<file path="src/rtl/syscall_printer_pkg.sv">
// rtl/syscall_printer_pkg.sv - service codes, state encoding and helper tables for syscall_printer
package syscall_printer_pkg;

    localparam logic [31:0] SYS_PRINT_INT    = 32'd1;
    localparam logic [31:0] SYS_PRINT_STRING = 32'd4;
    localparam logic [31:0] SYS_EXIT         = 32'd10;
    localparam logic [31:0] SYS_PRINT_CHAR   = 32'd11;

    typedef enum logic [2:0] {
        S_IDLE,
        S_INT,
        S_FETCH,
        S_WAIT,
        S_EMIT,
        S_DONE
    } state_t;

    typedef enum logic [1:0] {
        SRC_CHAR,
        SRC_STR,
        SRC_INT
    } src_t;

    function automatic logic [31:0] pow10(input logic [3:0] idx);
        case (idx)
            4'd0:    pow10 = 32'd1;
            4'd1:    pow10 = 32'd10;
            4'd2:    pow10 = 32'd100;
            4'd3:    pow10 = 32'd1000;
            4'd4:    pow10 = 32'd10000;
            4'd5:    pow10 = 32'd100000;
            4'd6:    pow10 = 32'd1000000;
            4'd7:    pow10 = 32'd10000000;
            4'd8:    pow10 = 32'd100000000;
            4'd9:    pow10 = 32'd1000000000;
            default: pow10 = 32'd1;
        endcase
    endfunction

    // Big-endian lane select: offset 0 is the most significant byte.
    function automatic logic [7:0] sel_byte(input logic [31:0] word, input logic [1:0] off);
        case (off)
            2'd0:    sel_byte = word[31:24];
            2'd1:    sel_byte = word[23:16];
            2'd2:    sel_byte = word[15:8];
            default: sel_byte = word[7:0];
        endcase
    endfunction

endpackage

</file>
<file path="src/rtl/syscall_printer_if.sv">
// rtl/syscall_printer_if.sv - data-memory read port and console byte stream
interface syscall_printer_if;
    logic        mem_rd;
    logic [31:0] mem_addr;
    logic [31:0] mem_rdata;
    logic [7:0]  char_data;
    logic        char_valid;
    logic        char_ready;

    modport master (
        output mem_rd, mem_addr, char_data, char_valid,
        input  mem_rdata, char_ready
    );

    modport slave (
        input  mem_rd, mem_addr, char_data, char_valid,
        output mem_rdata, char_ready
    );
endinterface

</file>
<file path="src/rtl/syscall_printer_dec_digit_gen.sv">
// rtl/syscall_printer_dec_digit_gen.sv - decimal digits of an unsigned magnitude, MSD first
module syscall_printer_dec_digit_gen
    import syscall_printer_pkg::*;
(
    input  logic        clk,
    input  logic        rst,
    input  logic        start,
    input  logic [31:0] mag,
    output logic        digit_valid,
    output logic [3:0]  digit,
    output logic        digit_last,
    input  logic        digit_ready
);

    logic [31:0] rem;
    logic [3:0]  idx;
    logic [3:0]  cnt;
    logic        busy;
    logic        seen;
    logic [31:0] p;

    assign p          = pow10(idx);
    assign digit      = cnt;
    assign digit_last = (idx == 4'd0);

    // One subtraction per cycle; a zero digit is shown only after a non-zero one or in the units place.
    always_ff @(posedge clk or posedge rst) begin
        if (rst) begin
            rem         <= '0;
            idx         <= '0;
            cnt         <= '0;
            busy        <= 1'b0;
            seen        <= 1'b0;
            digit_valid <= 1'b0;
        end else if (start) begin
            rem         <= mag;
            idx         <= 4'd9;
            cnt         <= '0;
            busy        <= 1'b1;
            seen        <= 1'b0;
            digit_valid <= 1'b0;
        end else if (digit_valid) begin
            if (digit_ready) begin
                digit_valid <= 1'b0;
                cnt         <= '0;
                if (idx == 4'd0) busy <= 1'b0;
                else             idx  <= idx - 4'd1;
            end
        end else if (busy) begin
            if (rem >= p) begin
                rem <= rem - p;
                cnt <= cnt + 4'd1;
            end else if (cnt != 4'd0 || seen || idx == 4'd0) begin
                digit_valid <= 1'b1;
                seen        <= 1'b1;
            end else begin
                idx <= idx - 4'd1;
            end
        end
    end

endmodule

</file>
<file path="src/rtl/syscall_printer.sv">
// rtl/syscall_printer.sv - executes print_int/print_string/print_char/exit syscalls onto a byte stream
module syscall_printer
    import syscall_printer_pkg::*;
#(
    parameter int unsigned MAX_STR_LEN = 256
) (
    input  logic              clk,
    input  logic              rst,
    input  logic              syscall,
    input  logic [31:0]       v0,
    input  logic [31:0]       a0,
    syscall_printer_if.master bus,
    output logic              stall,
    output logic              halt,
    output logic              err
);

    state_t      state, next_state;
    src_t        src;
    logic [31:0] arg;
    logic [31:0] len;
    logic [7:0]  char_q;
    logic        int_last;
    logic        begin_svc;
    logic        len_full;
    logic [7:0]  rd_byte;
    logic [31:0] mag;
    logic        digit_start, digit_valid, digit_ready, digit_last;
    logic [3:0]  digit;

    assign begin_svc = (state == S_IDLE) && syscall && !halt;
    assign len_full  = (len == 32'(MAX_STR_LEN));
    assign rd_byte   = sel_byte(bus.mem_rdata, arg[1:0]);
    assign mag       = a0[31] ? (~a0 + 32'd1) : a0;

    syscall_printer_dec_digit_gen u_digits (
        .clk         (clk),
        .rst         (rst),
        .start       (digit_start),
        .mag         (mag),
        .digit_valid (digit_valid),
        .digit       (digit),
        .digit_last  (digit_last),
        .digit_ready (digit_ready)
    );

    always_ff @(posedge clk or posedge rst) begin
        if (rst) state <= S_IDLE;
        else     state <= next_state;
    end

    always_comb begin
        next_state = state;
        case (state)
            S_IDLE: begin
                if (begin_svc) begin
                    if (v0 == SYS_PRINT_INT)         next_state = a0[31] ? S_EMIT : S_INT;
                    else if (v0 == SYS_PRINT_STRING) next_state = S_FETCH;
                    else if (v0 == SYS_PRINT_CHAR)   next_state = S_EMIT;
                    else                             next_state = S_DONE;
                end
            end
            S_FETCH: next_state = S_WAIT;
            S_WAIT:  next_state = (rd_byte == 8'h00) ? S_DONE : S_EMIT;
            S_INT:   next_state = digit_valid ? S_EMIT : S_INT;
            S_EMIT: begin
                if (bus.char_ready) begin
                    case (src)
                        SRC_STR: next_state = len_full ? S_DONE : S_FETCH;
                        SRC_INT: next_state = int_last ? S_DONE : S_INT;
                        default: next_state = S_DONE;
                    endcase
                end
            end
            default: next_state = S_IDLE;
        endcase
    end

    always_comb begin
        bus.mem_rd     = (state == S_FETCH);
        bus.mem_addr   = (state == S_FETCH) ? {arg[31:2], 2'b00} : 32'h0;
        bus.char_valid = (state == S_EMIT);
        bus.char_data  = char_q;
        stall          = begin_svc || (state != S_IDLE && state != S_DONE);
        digit_start    = begin_svc && (v0 == SYS_PRINT_INT);
        digit_ready    = (state == S_INT);
    end

    // A negative int is emitted as '-' first; the digit generator runs in parallel.
    always_ff @(posedge clk or posedge rst) begin
        if (rst) begin
            src      <= SRC_CHAR;
            arg      <= '0;
            len      <= '0;
            char_q   <= '0;
            int_last <= 1'b0;
            halt     <= 1'b0;
            err      <= 1'b0;
        end else begin
            err <= 1'b0;
            case (state)
                S_IDLE: begin
                    if (begin_svc) begin
                        arg      <= a0;
                        len      <= '0;
                        int_last <= 1'b0;
                        if (v0 == SYS_PRINT_CHAR) begin
                            src    <= SRC_CHAR;
                            char_q <= a0[7:0];
                        end else if (v0 == SYS_PRINT_STRING) begin
                            src <= SRC_STR;
                        end else if (v0 == SYS_PRINT_INT) begin
                            src <= SRC_INT;
                            if (a0[31]) char_q <= 8'h2D;
                        end else if (v0 == SYS_EXIT) begin
                            halt <= 1'b1;
                        end else begin
                            err <= 1'b1;
                        end
                    end
                end
                S_WAIT: begin
                    if (rd_byte != 8'h00) begin
                        char_q <= rd_byte;
                        arg    <= arg + 32'd1;
                        len    <= len + 32'd1;
                    end
                end
                S_INT: begin
                    if (digit_valid) begin
                        char_q   <= 8'h30 + {4'h0, digit};
                        int_last <= digit_last;
                    end
                end
                S_EMIT: begin
                    if (bus.char_ready && src == SRC_STR && len_full) err <= 1'b1;
                end
                default: ;
            endcase
        end
    end

endmodule

</file>
<file path="src/flat_wrapper.sv">
// flat-port wrapper written by rule: the top's interface ports become plain ports
module syscall_printer_flat import syscall_printer_pkg::*;
#(
    parameter int unsigned MAX_STR_LEN = 256
)
  (clk, rst, syscall, v0, a0, stall, halt, err, bus_mem_rd, bus_mem_addr, bus_char_data, bus_char_valid, bus_mem_rdata, bus_char_ready);
  syscall_printer_if bus_i ();
  input  logic clk;
  input  logic rst;
  input  logic syscall;
  input  logic [31:0] v0;
  input  logic [31:0] a0;
  output logic stall;
  output logic halt;
  output logic err;
  output wire logic [$bits(bus_i.mem_rd)-1:0] bus_mem_rd;
  output wire logic [$bits(bus_i.mem_addr)-1:0] bus_mem_addr;
  output wire logic [$bits(bus_i.char_data)-1:0] bus_char_data;
  output wire logic [$bits(bus_i.char_valid)-1:0] bus_char_valid;
  input wire logic [$bits(bus_i.mem_rdata)-1:0] bus_mem_rdata;
  input wire logic [$bits(bus_i.char_ready)-1:0] bus_char_ready;
  assign bus_mem_rd = bus_i.mem_rd;
  assign bus_mem_addr = bus_i.mem_addr;
  assign bus_char_data = bus_i.char_data;
  assign bus_char_valid = bus_i.char_valid;
  assign bus_i.mem_rdata = bus_mem_rdata;
  assign bus_i.char_ready = bus_char_ready;
  syscall_printer #(.MAX_STR_LEN(MAX_STR_LEN)) u_core (.clk(clk), .rst(rst), .syscall(syscall), .v0(v0), .a0(a0), .bus(bus_i), .stall(stall), .halt(halt), .err(err));
endmodule
</file>
<file path="config.mk">
export PLATFORM = ihp-sg13g2
export DESIGN_NAME = syscall_printer_flat
export DESIGN_NICKNAME = d
export VERILOG_FILES = /design/src/rtl/syscall_printer_pkg.sv /design/src/rtl/syscall_printer_if.sv /design/src/rtl/syscall_printer_dec_digit_gen.sv /design/src/rtl/syscall_printer.sv /design/src/flat_wrapper.sv
export SDC_FILE = /design/constraint.sdc
export NUM_CORES = 1
export LEC_CHECK = 0
export BUFFER_PORTS_ARGS = -buffer_cell sg13g2_buf_2
export CAP_MARGIN = 30
export CORE_MARGIN = 24
export CORE_UTILIZATION = 47
export CTS_CLUSTER_DIAMETER = 50
export DETAILED_ROUTE_END_ITERATION = 10
export HOLD_SLACK_MARGIN = 0.06
export MAX_ROUTING_LAYER = Metal4
export PLACE_DENSITY = 0.65
export SLEW_MARGIN = 20
export SYNTH_ARGS = -nofsm -noshare
export SYNTH_HDL_FRONTEND = slang
export SYNTH_SLANG_ARGS = --single-unit
</file>
<file path="constraint.sdc">
create_clock -name clk -period 7.37 [get_ports clk]
set_input_delay 0.737 -clock clk [delete_from_list [all_inputs] [get_ports clk]]
set_output_delay 0.737 -clock clk [all_outputs]
set_load 0.005 [all_outputs]
</file>
==> results of run 1 <==
## flip-flops by register name, indices dropped and copies added (netlist names)
register	flops
u_core.arg	32
u_core.len	32
u_core.u_digits.rem	32
u_core.bus.char_data	8
u_core.u_digits.digit	4
u_core.u_digits.idx	4
u_core.state	3
u_core.src	2
u_core.err	1
u_core.halt	1
u_core.int_last	1
u_core.u_digits.busy	1
u_core.u_digits.digit_valid	1
u_core.u_digits.seen	1
## path summary, 6_finish.rpt
check | startpoint | endpoint | slack (ns)
setup reg to reg | u_core.u_digits.idx[2]$_DFFE_PP0P_ | u_core.u_digits.digit[3]$_DFFE_PP0P_ | 4.23
hold reg to reg | u_core.bus.char_data[1]$_DFFE_PP0P_ | u_core.bus.char_data[1]$_DFFE_PP0P_ | 0.28
max in group asynchronous | rst | u_core.arg[23]$_DFFE_PP0P_ | 5.49
setup / recovery | u_core.u_digits.idx[2]$_DFFE_PP0P_ | u_core.u_digits.digit[3]$_DFFE_PP0P_ | 4.23
hold / removal | u_core.bus.char_data[1]$_DFFE_PP0P_ | u_core.bus.char_data[1]$_DFFE_PP0P_ | 0.28
min in group asynchronous | rst | u_core.state[1]$_DFFE_PP0P_ | 0.80
## power groups by stage
stage,logic (uW),registers [uW],clock network [uW]
after CTS,461,1110,916
after global routing,514,1120,952
after global placement,455,1110,0
after floorplan,383,1070,0
after detailed placement,458,1110,0
final,470,1110,909
## per-layer routing
metal   GRT usage, %  wire (um)  vias to the layer above
Metal1             -          -                     5178
Metal2         21.15      20710                     4715
Metal3         15.71      20540                      297
Metal4       0.06373       1476                        0
Metal5             -          0                        -
## cells in the mapped netlist, types with 2 or more instances
cell      instances  area share (%)
and2_1           55             2.7
mux2_1            8            0.79
nor2b_2           5            0.35
nor2b_1          18            0.89
nand3_1          61             3.0
buf_2            23             1.1
o21ai_1         151             7.5
a21oi_1         103             5.1
nand3b_1         12            0.83
nand4_1          18             1.1
nor3_1           34             1.7
dfrbpq_1        123              33
xor2_1           31             2.5
and4_1           18             1.4
mux4_1            8             1.7
nand2b_1         28             1.4
or4_1             3            0.24
or2_1            18            0.89
a21o_1           27             1.9
nor4_1           30             1.8
inv_2             2           0.079
nor2_2            4            0.24
nor3_2            4            0.36
a221oi_1         23             1.8
and3_1           11            0.76
nor2_1          129             5.1
nand2_1         104             4.1
nor4_2            5            0.60
buf_4             7            0.56
buf_1            88             3.5
buf_8            10             1.3
xnor2_1          74             5.9
or3_1             9            0.63
inv_1            57             1.7
a22oi_1          50             3.0
## worst reg2reg max path, delay by kind of cell, from the launching register on
| kind | cells | stage delay (ns) |
|---|---|---|
| and+or+nand+nor | 8 | 1.29 |
| buffers and inverters | 3 | 0.62 |
| DFF | 1 | 0.25 |
| xor gates and xnor gates | 1 | 0.13 |
| AOI/OAI and AO/OA | 4 | 0.73 |
## cells by family (layout without fill, tap and decap cells)
family          after synthesis  after routing  share of synthesized area (%)
simple gates                568            568                          28.29
buf+inv                     189            371                          8.564
flops                       123            123                          32.96
compound gates              355            355                          19.35
xor+xnor                    105            105                          8.336
mux                          16             16                          2.461
other cells                   1              2                        0.03969
## cell type report
cell class / count / share of cell area (%)
repair buffers: 257 / 10.25
multi-input cells: 1044 / 51.59
flip-flops and latches: 123 / 29.09
tie cells: 2 / 0.07006
inverters: 60 / 1.620
clock inverters: 5 / 0.1314
clock buffers: 49 / 7.260
## per-stage QoR
stage | hold WS, ns | power, uW | util (%) | instance area, sq um | worst slack (ns)
3_3_place_gp | 0.2784 | 1567 | 50.57 | 19190 | 4.296
6_report | 0.2846 | 2489 | 54.61 | 20720 | 4.231
4_1_cts | 0.2876 | 2485 | 54.61 | 20720 | 4.295
5_1_grt | 0.3061 | 2587 | 54.61 | 20720 | 3.977
3_5_place_dp | 0.2778 | 1572 | 50.57 | 19190 | 4.199
2_1_floorplan | 0.2689 | 1457 | - | 18290 | 4.320
==> impl_metrics.yaml, run 1 <==
outcome:
  status: "complete, but fails checks"
  violations: "fanout limit"
grt:
  track_usage_pct: 12.59
  antenna_found_initial: 0
  grt_pass1_vias: 10240
  grt_pass1_wl_um: 66580
  overflow: 0
  grt_max_degree: 17
critical_path:
  worstPathCellList: "buf_1, nand2b_1, nor3_2, a221oi_1, a22oi_1, nor4_2, nand3_1, a21o_1, nand3_1, and3_1, buf_1, buf_1, nand4_1, xnor2_1, a22oi_1, nor2_1"
  crit_arrival_ns: 3.38
  crit_family: "simple AND/OR/NAND/NOR gates"
  critPathLaunchType: "flop"
  cp_max_fo: 8
  slowest_delay_ns: 0.28
  cp.depth: 16
  crit_slowest_cell: "nor4_2"
  cp_num_buf_inv: 3
  cp.required_ns: 7.62
  worst_path_most_repeated_cell: "buf_1"
  end_kind: "flop"
  rr_worst_depth: 16
  path_class: "flop to flop"
power_and_ir_drop:
  vdd_drop_max_v: 0.005304
  clockPowerShare_pct: 36.5
  powerDensity_mw_per_mm2: 120.2
  swShare_pct: 25.28
  power.internal_uw: 1859
  p_seq_share_pct: 44.6
  p_sw_uw: 629.4
  p_leak_uw: 1.188
  comb_power_share_pct: 18.9
place:
  post-place-cells: 1486
  place_hpwl_um: 33760
  portBuffers: 142
  gp_congestion: 0.7259
cells_and_area:
  fillers: 2191
  seqCellArea_sq_mm: 0.006026
  finalNonFillerCells: 1540
  final_cell_mix: "o21ai_1 (151), buf_2 (142), nor2_1 (129)"
  diodes: 0
  multi_input_area_sq_mm: 0.01069
  final_common_cell: "o21ai_1"
  nets: 1637
  area_delta_synth_final_pct: 13.30
  drive_gt1_share_pct: 13.96
logic_synthesis:
  synth_flop_cell: "dfrbpq_1"
  synth_cell_types: 41
  synth_cells: 1357
  avgSynthCellArea_sq_um: 13.47
  seq_area_frac_synth_pct: 32.96
  syn-cell-area_sq_mm: 0.01829
  yosysWarningCount: 1
  synth-seq-cells: 123
route:
  drt-total-wl_um: 42730
  drt-vias-per-instance: 6.617
  ant_nets: 0
  drc: 0
  post_drt_wl_per_cell_um: 27.75
  drt_iter0_markers: 625
  vias: 10190
  firstDrtPassIters: 5
timing:
  rsz0062_at_grt: "false"
  fmax_mhz: 318.6
  period_needed_ns: 3.139
  finalSetupViolations: 0
  relSlewSlack_pct: 78.50
  hold_viol: 0
  skew_ns: 0.01028
  slew_violations: 0
  fin_tns_setup_ns: 0
  timing.final.crit_share_pct: 42.59
  drv_fanout: 1
  tightest_slew_ns: 0.5390
cts:
  cts_setup_buffers: 0
  ctsHoldBuffers: 0
  clock_path_buffers: 3
  cts_sinks: 123
  cts_tree: "built"
  clk_latency_ns: 0.37
  path_clk_slew_ns: 0.03
  cts_max_level: 5
  cts_resized: 0
  cts-buffers-inserted: 49
  cts-root-buf: "buf_8"
floorplan:
  die_h_um: 245.2
  taps: 0
  dieWidth_um: 245.2
  die_area_sq_mm: 0.06015
  ioPinCount: 145
  initial_utilization_pct: 48.20
  core_region_area_sq_mm: 0.03794
  rows: 51
hold_path:
  hold_depth: 2
  hold_path.class: "flop to flop"
run:
  drv_cap: 0
No activity file was read; power rests on OpenSTA's default activity.
==> run 2, diff against run 1 <==
- PLACE_DENSITY: 0.65 -> 0.68
- clock period: 7.37 -> 2.56 ns (I/O delays scaled with it)
==> run 2 against run 1 <==
The flow still finishes with violations (fanout limit). Clock-buffer cell count stayed put. Register-to-register slack worse by 4.1 ns. Sequential share of layout area decreased by 1.4 points. Setup slack got worse by 4.1 ns. Total power grew to 2.9 times the previous value. Hold slack worse by 0.17 ns. Non-clock buffer count grew 98. Critical endpoint is now u_core.len[30]$_DFFE_PP0P_. Largest power group unchanged. Highest routed layer unchanged.
==> impl_metrics.yaml, run 2 (synthesis gave the netlist of run 1 again) <==
cells_and_area:
  multi_input_area_sq_mm: 0.01076
  fillers: 2154
  reg.largest.list: "u_core.arg: 32 flops, u_core.len: 32 flops, u_core.u_digits.rem: 32 flops"
  area_delta_synth_final_pct: 19.02
  drive_gt1_share_pct: 16.85
  finalNonFillerCells: 1638
  final_cell_mix: "buf_1 (169), buf_2 (168), o21ai_1 (151)"
  diodes: 0
  final_common_cell: "buf_1"
  nets: 1735
  seqCellArea_sq_mm: 0.006033
power_and_ir_drop:
  powerDensity_mw_per_mm2: 336.6
  clockPowerShare_pct: 35.9
  power.internal_uw: 5491
  swShare_pct: 25.01
  comb_power_share_pct: 20.5
  p_seq_share_pct: 43.6
  vdd_drop_max_v: 0.006466
  p_sw_uw: 1832
  p_leak_uw: 1.130
floorplan:
  rows: 51
  dieWidth_um: 245.2
  die_h_um: 245.2
  core_region_area_sq_mm: 0.03794
  initial_utilization_pct: 48.20
  die_area_sq_mm: 0.06015
  ioPinCount: 145
  taps: 0
critical_path:
  cp_max_fo: 6
  r2r-start: "u_core.arg[1]$_DFFE_PP0P_"
  crit_arrival_ns: 2.65
  end_kind: "flop"
  critPathLaunchType: "flop"
  cp.required_ns: 2.81
  regToRegSetupSlack_ns: 0.16
  rr_worst_depth: 14
  r2r_end: "u_core.len[30]$_DFFE_PP0P_"
  path_class: "flop to flop"
cts:
  cts_max_level: 5
  clock_path_buffers: 3
  path_clk_slew_ns: 0.02
  clk_latency_ns: 0.37
  cts_sinks: 123
  cts-buffers-inserted: 49
  cts_tree: "built"
  cts-root-buf: "buf_8"
timing:
  timing.final.crit_share_pct: 93.77
  skew_ns: 0.008271
  setup_ws_ns: 0.1594
  period_needed_ns: 2.401
  holdWs_ns: 0.1111
  slew_violations: 0
  tightest_slew_ns: 0.4435
  fmax_mhz: 416.6
  drv_fanout: 1
  fin_tns_setup_ns: 0
  relSlewSlack_pct: 82.31
  finalSetupViolations: 0
  hold_viol: 0
grt:
  grt_util_metal2_pct: 23.18
  grt_pass1_vias: 10700
  grt_pass1_wl_um: 69180
  grt_use_metal3_pct: 15.35
  overflow: 0
  use_metal4_pct: 0.2195
  grt_max_degree: 17
  track_usage_pct: 13.11
  busiest_layer: "Metal2"
  antenna_found_initial: 0
place:
  post-place-ws_ns: 0.01899
  post-place-cells: 1559
  portBuffers: 142
  place_hpwl_um: 35030
  gp_congestion: 0.7071
route:
  post_drt_wl_per_cell_um: 26.99
  firstDrtPassIters: 5
  drt-total-wl_um: 44210
  vias: 10680
  wl_metal3_um: 20180
  drt_iter0_markers: 769
  wl_metal4_um: 2326
  drt-metal2-wl_um: 21710
  ant_nets: 0
  drt-vias-per-instance: 6.517
  drc: 0
outcome:
  status: "complete, but fails checks"
  violations: "fanout limit"
hold_path:
  hold_depth: 4
  holdPathEnd: "u_core.halt$_DFFE_PP0P_"
  hold_path.class: "primary input to flop"
  holdCritStartpoint: "v0[0]"
run:
  drv_cap: 0
-- run 2: cell types whose count changed in the layout (fill, tap and decap cells not counted), sizes merged --
cell and change:
buf +97, dlygate4sd3 +1
-- run 2: cell type report --
cell class,count,area share (%)
timing repair buffer,355,14.18
tie,2,0.06669
sequential,123,27.72
multi-input combinational,1044,49.44
clock inverter,5,0.1251
inverter,60,1.559
clock buffer,49,6.911
-- run 2: timing repair --
| action | in CTS | in global routing |
|---|---|---|
| setup endpoints to repair | 3 | 43 |
| hold endpoints to repair | 1 | 0 |
| pin swaps | 1 | 24 |
| setup buffers | 3 | 21 |
| hold buffers | 1 | 0 |
| resized for setup | 0 | 39 |
-- run 2: worst max path at each step --
stage,startpoint,end
6_report,u_core.arg[1]$_DFFE_PP0P_,u_core.len[30]$_DFFE_PP0P_
3_5_place_dp,u_core.u_digits.idx[3]$_DFFE_PP0P_,u_core.u_digits.rem[3]$_DFFE_PP0P_
5_1_grt,u_core.u_digits.idx[2]$_DFFE_PP0P_,u_core.u_digits.rem[16]$_DFFE_PP0P_
2_1_floorplan,a0[1],u_core.u_digits.rem[29]$_DFFE_PP0P_
3_3_place_gp,u_core.u_digits.idx[3]$_DFFE_PP0P_,u_core.u_digits.idx[1]$_DFFE_PP0P_
4_1_cts,u_core.u_digits.idx[3]$_DFFE_PP0P_,u_core.u_digits.rem[3]$_DFFE_PP0P_
-- run 2: worst max-delay path: stages, from the launching register on --
cell and delay [ns]:
dfrbpq_1 0.25, buf_4 0.16, mux4_1 0.17, nor4_1 0.06
nand3_1 0.08, a21o_1 0.16, and4_2 0.22, nand2_1 0.09
nor2_1 0.12, and4_1 0.20, and4_1 0.18, and4_1 0.23
nand3_1 0.16, xor2_1 0.13, nor2_1 0.07
-- run 2: through the flow --
| stage | area (sq um) | util [%] | total power [uW] |
|---|---|---|---|
| finish | 21760 | 57.36 | 7325 |
| global route | 21760 | 57.36 | 7624 |
| CTS | 21420 | 56.47 | 7262 |
| detailed placement | 19860 | 52.33 | 4622 |
| global placement | 19860 | 52.33 | 4608 |
| floorplan | 18290 | - | 4185 |
-- run 2: power by group through the flow --
stage,Combinational (uW),Sequential (uW),Clock (uW)
2_1_floorplan,1100,3080,0
3_3_place_gp,1420,3190,0
3_5_place_dp,1420,3200,0
4_1_cts,1440,3190,2640
5_1_grt,1650,3230,2740
6_report,1500,3200,2630
-- run 2: per-layer routing --
metal,part of all wire (%),vias to the layer above
Metal5,0,-
Metal4,5.3,0
Metal3,46,384
Metal2,49,4904
Metal1,-,5387
==> run 3, diff against run 2 <==
- CELL_PAD_IN_SITES_DETAIL_PLACEMENT: default -> 2
- CELL_PAD_IN_SITES_GLOBAL_PLACEMENT: default -> 2
- CORE_ASPECT_RATIO: default -> 1.4
- CORE_MARGIN: 24 -> 20
- CORE_UTILIZATION: 47 -> 34
- PLACE_DENSITY: 0.68 -> 0.77
==> run 3 against run 2 <==
The flow still finishes with violations (fanout limit). Clock power hardly changed. Highest routed layer unchanged. Utilization is 14 points lower. First-iteration DRC count is 8.7% lower.
==> impl_metrics.yaml, run 3 (synthesis gave the netlist of run 1 again) <==
timing:
  fin_tns_setup_ns: 0
  timing.final.crit_share_pct: 99.87
  drv_fanout: 1
  rsz0062_at_grt: "true"
  fmax_mhz: 391.1
  period_needed_ns: 2.557
  hold_viol: 0
  tightest_slew_ns: 0.4103
  slew_violations: 0
  skew_ns: 0.01530
  relSlewSlack_pct: 83.64
  finalSetupViolations: 0
cells_and_area:
  final_cell_mix: "buf_1 (209), buf_2 (170), o21ai_1 (151)"
  diodes: 0
  final_common_cell: "buf_1"
  drive_gt1_share_pct: 18.14
  area_delta_synth_final_pct: 23.36
  reg.largest.list: "u_core.arg: 32 flops, u_core.len: 32 flops, u_core.u_digits.rem: 32 flops"
  fillers: 3630
  fin_util_pct: 43.02
  nets: 1795
power_and_ir_drop:
  powerDensity_mw_per_mm2: 334.2
  clockPowerShare_pct: 35.2
  swShare_pct: 26.32
  power.internal_uw: 5553
  total_power_uw: 7539
  comb_power_share_pct: 22.5
  vdd_drop_max_v: 0.009717
  p_seq_share_pct: 42.3
  p_leak_uw: 1.958
  p_sw_uw: 1984
outcome:
  violations: "fanout limit"
  status: "complete, but fails checks"
critical_path:
  r2r-start: "u_core.u_digits.idx[3]$_DFFE_PP0P_"
  crit_slowest_cell: "dfrbpq_2"
  rr_worst_depth: 16
  r2r_end: "u_core.u_digits.rem[29]$_DFFE_PP0P_"
  slowest_delay_ns: 0.25
  cp_num_buf_inv: 3
  regToRegSetupSlack_ns: 0.003
  end_kind: "flop"
  worstPathCellList: "buf_8, xor2_1, nor2_1, a221oi_1, a22oi_1, nor4_2, nand3_1, a21o_1, buf_2, nand3_1, and3_1, buf_1, and4_1, o21ai_1, and4_1, or3_1"
  cp.depth: 16
  path_class: "flop to flop"
  critPathLaunchType: "flop"
  crit_start: "u_core.u_digits.idx[3]$_DFFE_PP0P_"
  crit_family: "simple AND/OR/NAND/NOR gates"
  crit_arrival_ns: 2.82
  cp_max_fo: 8
  critPathCapture: "u_core.u_digits.rem[29]$_DFFE_PP0P_"
  cp.required_ns: 2.82
floorplan:
  rows: 71
  initial_utilization_pct: 34.88
  ioPinCount: 145
  die_area_sq_mm: 0.07420
  die_h_um: 314.4
  taps: 0
  dieWidth_um: 236.0
  core_region_area_sq_mm: 0.05243
grt:
  grt_pass1_vias: 11890
  grt_max_degree: 17
  track_usage_pct: 14.23
  antenna_found_initial: 0
  overflow: 0
  grt_pass1_wl_um: 88210
cts:
  cts_tree: "built"
  cts-root-buf: "buf_8"
  path_clk_slew_ns: 0.03
  clock_path_buffers: 3
  clk_latency_ns: 0.38
  cts_sinks: 123
  cts-buffers-inserted: 49
  cts_max_level: 5
route:
  drt_iter0_markers: 702
  post_drt_wl_per_cell_um: 35.22
  drt-metal2-wl_um: 33980
  top_layer: "Metal4"
  wl_metal4_um: 3331
  wl_metal3_um: 22490
  ant_nets: 0
  drt-total-wl_um: 59810
  drt-vias-per-instance: 6.687
  vias: 11350
  drc: 0
  firstDrtPassIters: 5
place:
  portBuffers: 142
  gp_congestion: 0.7227
  place_hpwl_um: 46450
hold_path:
  hold_depth: 4
  hold_path.class: "primary input to flop"
run:
  drv_cap: 0
-- run 3: worst min-delay path by stage --
stage / end / slack, ns / start
after floorplan: u_core.arg[2]$_DFFE_PP0P_ / 0.27 / u_core.arg[2]$_DFFE_PP0P_
after global placement: u_core.bus.char_data[6]$_DFFE_PP0P_ / 0.27 / u_core.bus.char_data[6]$_DFFE_PP0P_
after detailed placement: u_core.bus.char_data[1]$_DFFE_PP0P_ / 0.29 / u_core.bus.char_data[1]$_DFFE_PP0P_
after CTS: u_core.halt$_DFFE_PP0P_ / 0.07 / v0[0]
after global routing: u_core.halt$_DFFE_PP0P_ / 0.10 / v0[0]
final: u_core.halt$_DFFE_PP0P_ / 0.11 / v0[0]
-- run 3: metal layers --
layer	up-vias	global-route usage [%]
Metal4	0	0.7831
Metal3	333	13.88
Metal5	-	-
Metal2	5519	28.11
Metal1	5502	-
-- run 3: worst register-to-register path, stage delays in order, from the launching register on --
cell	delay, ns
dfrbpq_2	0.25
buf_8	0.11
xor2_1	0.15
nor2_1	0.07
a221oi_1	0.13
a22oi_1	0.17
nor4_2	0.23
nand3_1	0.20
a21o_1	0.21
buf_2	0.11
nand3_1	0.06
and3_1	0.16
buf_1	0.08
and4_1	0.16
o21ai_1	0.10
and4_1	0.13
or3_1	0.14
-- run 3: cell type report --
type                       instances  area, sq um  area share, %
clock inverter                     5        27.22         0.1207
inverter                          60        337.5          1.496
tie                                2        14.52        0.06435
multi-input combinational       1044        10810          47.94
sequential                       123         6033          26.75
timing repair buffer             415         3827          16.96
clock buffer                      49         1504          6.668
-- run 3: power by group through the flow --
stage	logic, uW	clock network [uW]	registers [uW]
2_1_floorplan	1100	0	3080
3_3_place_gp	1510	0	3190
3_5_place_dp	1560	0	3200
4_1_cts	1580	2660	3180
5_1_grt	1840	2760	3220
6_report	1700	2650	3190
-- run 3: stage by stage --
step	setup slack, ns	std cells	hold WS [ns]	area (sq um)
2_1_floorplan	0.2167	1358	0.2689	18290
3_3_place_gp	0.1027	1610	0.2708	20380
3_5_place_dp	-0.08446	1610	0.2881	20380
4_1_cts	0.004296	1670	0.06941	22000
6_report	0.003327	1698	0.1093	22560
5_1_grt	-0.1343	1698	0.1048	22560
-- run 3: timing repair --
| item | CTS | global route |
|---|---|---|
| setup buffers | 5 | 29 |
| gates cloned | 0 | 0 |
| gates resized for setup | 6 | 57 |
| hold endpoints to repair | 1 | 0 |
| hold buffers | 1 | 0 |
| pin swaps | 4 | 38 |
| endpoints found under the setup margin | 20 | 40 |
